<file path="config.mk">
export PLATFORM = asap7
export DESIGN_NAME = imm_gen
export DESIGN_NICKNAME = d
export VERILOG_FILES = /design/src/rtl/imm_gen_pkg.sv /design/src/rtl/imm_decode.sv /design/src/rtl/imm_gen.sv
export SDC_FILE = /design/constraint.sdc
export NUM_CORES = 1
export LEC_CHECK = 0
export ABC_AREA = 1
export BUFFER_PORTS_ARGS = -buffer_cell BUFx2_ASAP7_75t_R
export CELL_PAD_IN_SITES_DETAIL_PLACEMENT = 0
export CELL_PAD_IN_SITES_GLOBAL_PLACEMENT = 1
export CORE_MARGIN = 0.75
export CORE_UTILIZATION = 35
export CORNER = TC
export CTS_CLUSTER_DIAMETER = 5
export DETAILED_ROUTE_END_ITERATION = 6
export GPL_ROUTABILITY_DRIVEN = 0
export HOLD_SLACK_MARGIN = 15.0
export PLACE_DENSITY_LB_ADDON = 0.12
export SYNTH_ARGS = -nofsm -noshare
export SYNTH_HDL_FRONTEND = slang
export SYNTH_HIERARCHICAL = 1
export SYNTH_MINIMUM_KEEP_SIZE = 0
export SYNTH_SLANG_ARGS = --single-unit
</file>
<file path="constraint.sdc">
# times in ps, capacitances in fF
create_clock -name clk -period 230 [get_ports clk]
set_input_delay 34.5 -clock clk [delete_from_list [all_inputs] [get_ports clk]]
set_output_delay 34.5 -clock clk [all_outputs]
set_load 3 [all_outputs]
</file>
<file path="src/rtl/imm_gen_pkg.sv">
// RV32I immediate generator shared types.
// Format codes, opcode constants, sign-extend helper.
package imm_gen_pkg;

  typedef enum logic [2:0] {
    FMT_NONE = 3'd0,
    FMT_I    = 3'd1,
    FMT_S    = 3'd2,
    FMT_B    = 3'd3,
    FMT_U    = 3'd4,
    FMT_J    = 3'd5
  } imm_fmt_e;

  localparam logic [6:0] OP_LOAD   = 7'b0000011;
  localparam logic [6:0] OP_IMM    = 7'b0010011;
  localparam logic [6:0] OP_JALR   = 7'b1100111;
  localparam logic [6:0] OP_SYSTEM = 7'b1110011;
  localparam logic [6:0] OP_STORE  = 7'b0100011;
  localparam logic [6:0] OP_BRANCH = 7'b1100011;
  localparam logic [6:0] OP_LUI    = 7'b0110111;
  localparam logic [6:0] OP_AUIPC  = 7'b0010111;
  localparam logic [6:0] OP_JAL    = 7'b1101111;

  // Replicate bit msb of v into every bit above it.
  function automatic logic [31:0] sext(
    input logic [31:0] v,
    input logic [4:0]  msb
  );
    logic [31:0] r;
    r = v;
    for (int i = 0; i < 32; i++) begin
      if (i > int'(msb)) r[i] = v[msb];
    end
    return r;
  endfunction

endpackage

</file>
<file path="src/rtl/imm_decode.sv">
// Combinational immediate format decode and assembly.
// Opcode port selects the format; instruction supplies bits.
module imm_decode
  import imm_gen_pkg::*;
(
  input  logic [6:0]  i_opcode,
  input  logic [31:0] i_instr,
  output logic [31:0] o_imm,
  output imm_fmt_e    o_fmt,
  output logic        o_valid
);

  logic        w_is_i;
  logic        w_is_s;
  logic        w_is_b;
  logic        w_is_u;
  logic        w_is_j;
  logic [31:0] w_raw_i;
  logic [31:0] w_raw_s;
  logic [31:0] w_raw_b;
  logic [31:0] w_raw_j;

  assign w_is_i = (i_opcode == OP_LOAD)
               || (i_opcode == OP_IMM)
               || (i_opcode == OP_JALR)
               || (i_opcode == OP_SYSTEM);
  assign w_is_s = (i_opcode == OP_STORE);
  assign w_is_b = (i_opcode == OP_BRANCH);
  assign w_is_u = (i_opcode == OP_LUI)
               || (i_opcode == OP_AUIPC);
  assign w_is_j = (i_opcode == OP_JAL);

  assign w_raw_i = {20'd0, i_instr[31:20]};
  assign w_raw_s = {20'd0, i_instr[31:25],
                    i_instr[11:7]};
  assign w_raw_b = {19'd0, i_instr[31],
                    i_instr[7],
                    i_instr[30:25],
                    i_instr[11:8], 1'b0};
  assign w_raw_j = {11'd0, i_instr[31],
                    i_instr[19:12],
                    i_instr[20],
                    i_instr[30:21], 1'b0};

  // Pick the format and assemble the extended immediate.
  always_comb begin
    o_imm   = '0;
    o_fmt   = FMT_NONE;
    o_valid = 1'b0;
    unique case (1'b1)
      w_is_i: begin
        o_imm   = sext(w_raw_i, 5'd11);
        o_fmt   = FMT_I;
        o_valid = 1'b1;
      end
      w_is_s: begin
        o_imm   = sext(w_raw_s, 5'd11);
        o_fmt   = FMT_S;
        o_valid = 1'b1;
      end
      w_is_b: begin
        o_imm   = sext(w_raw_b, 5'd12);
        o_fmt   = FMT_B;
        o_valid = 1'b1;
      end
      w_is_u: begin
        o_imm   = {i_instr[31:12], 12'd0};
        o_fmt   = FMT_U;
        o_valid = 1'b1;
      end
      w_is_j: begin
        o_imm   = sext(w_raw_j, 5'd20);
        o_fmt   = FMT_J;
        o_valid = 1'b1;
      end
      default: begin
        o_imm   = '0;
        o_fmt   = FMT_NONE;
        o_valid = 1'b0;
      end
    endcase
  end

endmodule

</file>
<file path="src/rtl/imm_gen.sv">
// RV32I immediate generator with registered outputs.
// One cycle latency, enable hold, async active-low reset.
module imm_gen
  import imm_gen_pkg::*;
#(
  parameter int XLEN = 32
) (
  input  logic            clk,
  input  logic            rst_n,
  input  logic            en,
  input  logic [6:0]      opcode,
  input  logic [XLEN-1:0] instruction,
  output logic [XLEN-1:0] imm_ext,
  output logic [2:0]      imm_fmt,
  output logic            imm_valid
);

  logic [XLEN-1:0] w_imm;
  imm_fmt_e        w_fmt;
  logic            w_valid;
  logic [XLEN-1:0] r_imm;
  imm_fmt_e        r_fmt;
  logic            r_valid;

  imm_decode u_dec (
    .i_opcode (opcode),
    .i_instr  (instruction),
    .o_imm    (w_imm),
    .o_fmt    (w_fmt),
    .o_valid  (w_valid)
  );

  // Capture the decoded immediate when enabled.
  always_ff @(posedge clk or negedge rst_n) begin
    if (!rst_n) begin
      r_imm   <= '0;
      r_fmt   <= FMT_NONE;
      r_valid <= 1'b0;
    end else if (en) begin
      r_imm   <= w_imm;
      r_fmt   <= w_fmt;
      r_valid <= w_valid;
    end
  end

  assign imm_ext   = r_imm;
  assign imm_fmt   = r_fmt;
  assign imm_valid = r_valid;

endmodule

</file>
==> impl_metrics.py <==
metrics = {
    "run_status": {
        "status": "complete, no violations",
    },
    "layout": {
        "layout.nets": 445,
        "area_growth_syn_to_layout_pct": 30.1,
        "drive_gt1_share_pct": 35.6,
        "fill_cells": 627,
        "fin_area_um2": 47.9,
        "n_antenna_cell": 0,
    },
    "critical_path": {
        "worstPathRequired_ps": 196,
        "crit_type": "register to primary output",
        "start_kind": "register",
        "critical_path.max_fanout": 2,
        "arrival_ps": 163,
        "cp-end-kind": "primary output",
    },
    "clock_network": {
        "cts_buffers": 5,
        "root_buffer": "BUFx2",
        "cts_resized": 0,
        "cts_sinks": 36,
        "clk_path_buf_depth": 2,
        "tritoncts": "built",
        "clkTransAtPathRegs_ps": 34,
        "htree_levels": 2,
        "clock_latency_ps": 52,
    },
    "synth": {
        "synth_fa_ha_area_share_pct": 0,
        "synth_area_leaders": "DFFASRHQNx1 (37%), OAI21x1 (23%), NAND2x1 (8.1%)",
        "synthesis.area_um2": 36.8,
        "synth_commonest_cells": "OAI21x1 (72), INVx1 (51), DFFASRHQNx1 (36)",
        "synth-seq-cells": 36,
        "avgSynthCellArea_um2": 0.139,
        "ys_seq_area_share_pct": 37.1,
        "synth_xor_area_share_pct": 0,
        "synth_compound_area_share_pct": 28.5,
        "yosys.area.top_type": "DFFASRHQNx1",
        "postSynth.asyncResetShare_pct": 100,
        "synthSimpleGateAreaFrac_pct": 21.0,
        "synth_top_area_share_pct": 37.1,
        "postSynthCellCount": 264,
        "yosysMostFrequentCell": "OAI21x1",
        "synth.distinct_cells": 21,
        "synthFlopType": "DFFASRHQNx1",
        "ys_warn_count": 33,
        "synth_comb_area_leader": "compound AO/OA/AOI/OAI gates",
    },
    "floorplan": {
        "start_util_pct": 36.1,
        "ios": 78,
        "die_h_um": 11.8,
        "die_w_um": 11.8,
        "num_rows": 37,
        "dieArea_um2": 138,
        "core_um2": 102,
    },
    "drt": {
        "vias": 2630,
        "drc": 0,
        "via_per_inst": 5.50,
        "drt_wl_total_um": 698,
        "drt_iter0_drc": 19,
        "ant_nets": 0,
        "routedWlPerCell_um": 1.46,
        "drt_first_pass_iters": 2,
    },
    "timing": {
        "finClkSkew_ps": 0,
        "post-route-min-period_ps": 198,
        "finalHoldViolCount": 0,
        "finalSetupTns_ps": 0,
        "fmax_mhz": 5050,
        "drv_slew": 0,
        "max_slew_margin_pct": 49.1,
        "rsz0062_at_grt": "false",
        "finalSetupViolations": 0,
        "post-route-period-util_pct": 86.0,
        "worst_pin_slew_ps": 163,
        "holdWs_ps": 16.0,
    },
    "pwr": {
        "switching_share_pct": 38.8,
        "p_comb_share_pct": 28.0,
        "switchingPower_uw": 121,
        "peakVddDrop_uv": 2140,
        "pwr-share-seq_pct": 37.8,
        "intPower_uw": 190,
        "pwr-share-clk_pct": 34.2,
        "power_density_nw_per_um2": 6490,
        "power.leakage_nw": 41.5,
    },
    "grt": {
        "grt_max_degree": 39,
        "globalRoute.totalOverflow": 0,
        "track_usage_pct": 6.57,
        "grt_pass1_vias": 2591,
        "grt_pass1_wl_mm": 1.16,
    },
    "min_path": {
        "hold_path.class": "input pin to register",
    },
    "place": {
        "io_buffer_count": 70,
        "hpwl_um": 549,
        "placed_cell_area_um2": 45.7,
    },
    "flow_run": {
        "maxCapViolations": 0,
    },
}
[cells in the final DEF, fill, tap and decap left out]
cell / count
NAND3x1: 2
AOI21x1: 18
BUFx6f: 8
DFFASRHQNx1: 36
INVx1: 51
INVx2: 2
BUFx2: 96
TIEHIx1: 36
NOR3x2: 1
BUFx10: 1
AND2x4: 1
OAI21x1: 72
NAND2x2: 13
NOR3x1: 5
NAND2x1: 34
AND2x2: 2
NOR2x2: 2
NAND3x2: 1
BUFx8: 1
BUFx3: 15
INVx4: 1
NOR2x1: 6
[flip-flops by register name (all words and copies together), names as in the netlist]
| name | cells |
|---|---|
| imm_valid | 1 |
| imm_ext | 32 |
| imm_fmt | 3 |
[path summary, 6_finish.rpt]
| kind | start | endpoint | slack [ps] | cells after the start |
|---|---|---|---|---|
| worst min-delay path | instruction[23] | imm_ext[3] | 16 | 5 |
| worst max-delay path | imm_ext[13] | imm_ext[13] | 32 | 2 |
| worst min register to register | imm_ext[3] | imm_ext[3] | 54 | 1 |
| max in group asynchronous | rst_n | imm_ext[23] | 174 | 2 |
| worst max register to register | imm_fmt[0] | imm_fmt[0] | 124 | 1 |
| min in group asynchronous | rst_n | imm_ext[13] | 23 | 2 |
[what timing repair did]
| item | in CTS | in global routing |
|---|---|---|
| endpoints found under the setup margin | 0 | 0 |
| setup buffers | 0 | 0 |
| endpoints found under the hold margin | 54 | 2 |
| hold buffers | 18 | 2 |
[power by group through the flow]
stage          sequential, mW  clock (mW)  combinational, mW
2_1_floorplan           0.121           0             0.0569
3_3_place_gp            0.122           0             0.0822
3_5_place_dp            0.122           0             0.0824
4_1_cts                 0.118       0.109             0.0875
5_1_grt                 0.118       0.115             0.0921
6_report                0.118       0.106             0.0871
[critical path: stages (launching register included)]
cell and delay, ps:
DFFASRHQNx1 71, INVx1 14, BUFx2 24
[final cells by class]
class,instances,area [um^2],area share [%]
flip-flops and latches,36,13.6,28.5
tie cells,36,1.57,3.29
multi-input cells,157,18.2,38.0
repair buffers,113,9.17,19.2
well taps,74,2.16,4.51
clock buffers,8,0.685,1.43
inverters,54,2.43,5.09
[per-stage QoR]
| stage | std cells | power (mW) | util, % | setup slack, ps |
|---|---|---|---|---|
| global route | 478 | 0.325 | 47.0 | 20.7 |
| finish | 478 | 0.311 | 47.0 | 32.1 |
| floorplan | 299 | 0.178 | - | 1.07 |
| CTS | 476 | 0.314 | 46.8 | 27.6 |
| global placement | 450 | 0.204 | 44.9 | -23.6 |
| detailed placement | 450 | 0.204 | 44.9 | -25.3 |
[cells by family after synthesis]
logic type             after synthesis
DFF                                 36
buffers and inverters               70
AOI/OAI and AO/OA                   90
and+or+nand+nor                     67
other                                1
[layer usage]
layer | vias up | global-route usage, % | wire [um]
M1 | 1059 | - | -
M2 | 1425 | 14.6 | 278
M3 | 109 | 13.0 | 340
M4 | 37 | 2.43 | 48
M5 | 0 | 2.15 | 30
M6 | 0 | 0 | 0
M7 | - | 0 | 0
Note: power is estimated with default switching activity, not from simulation.
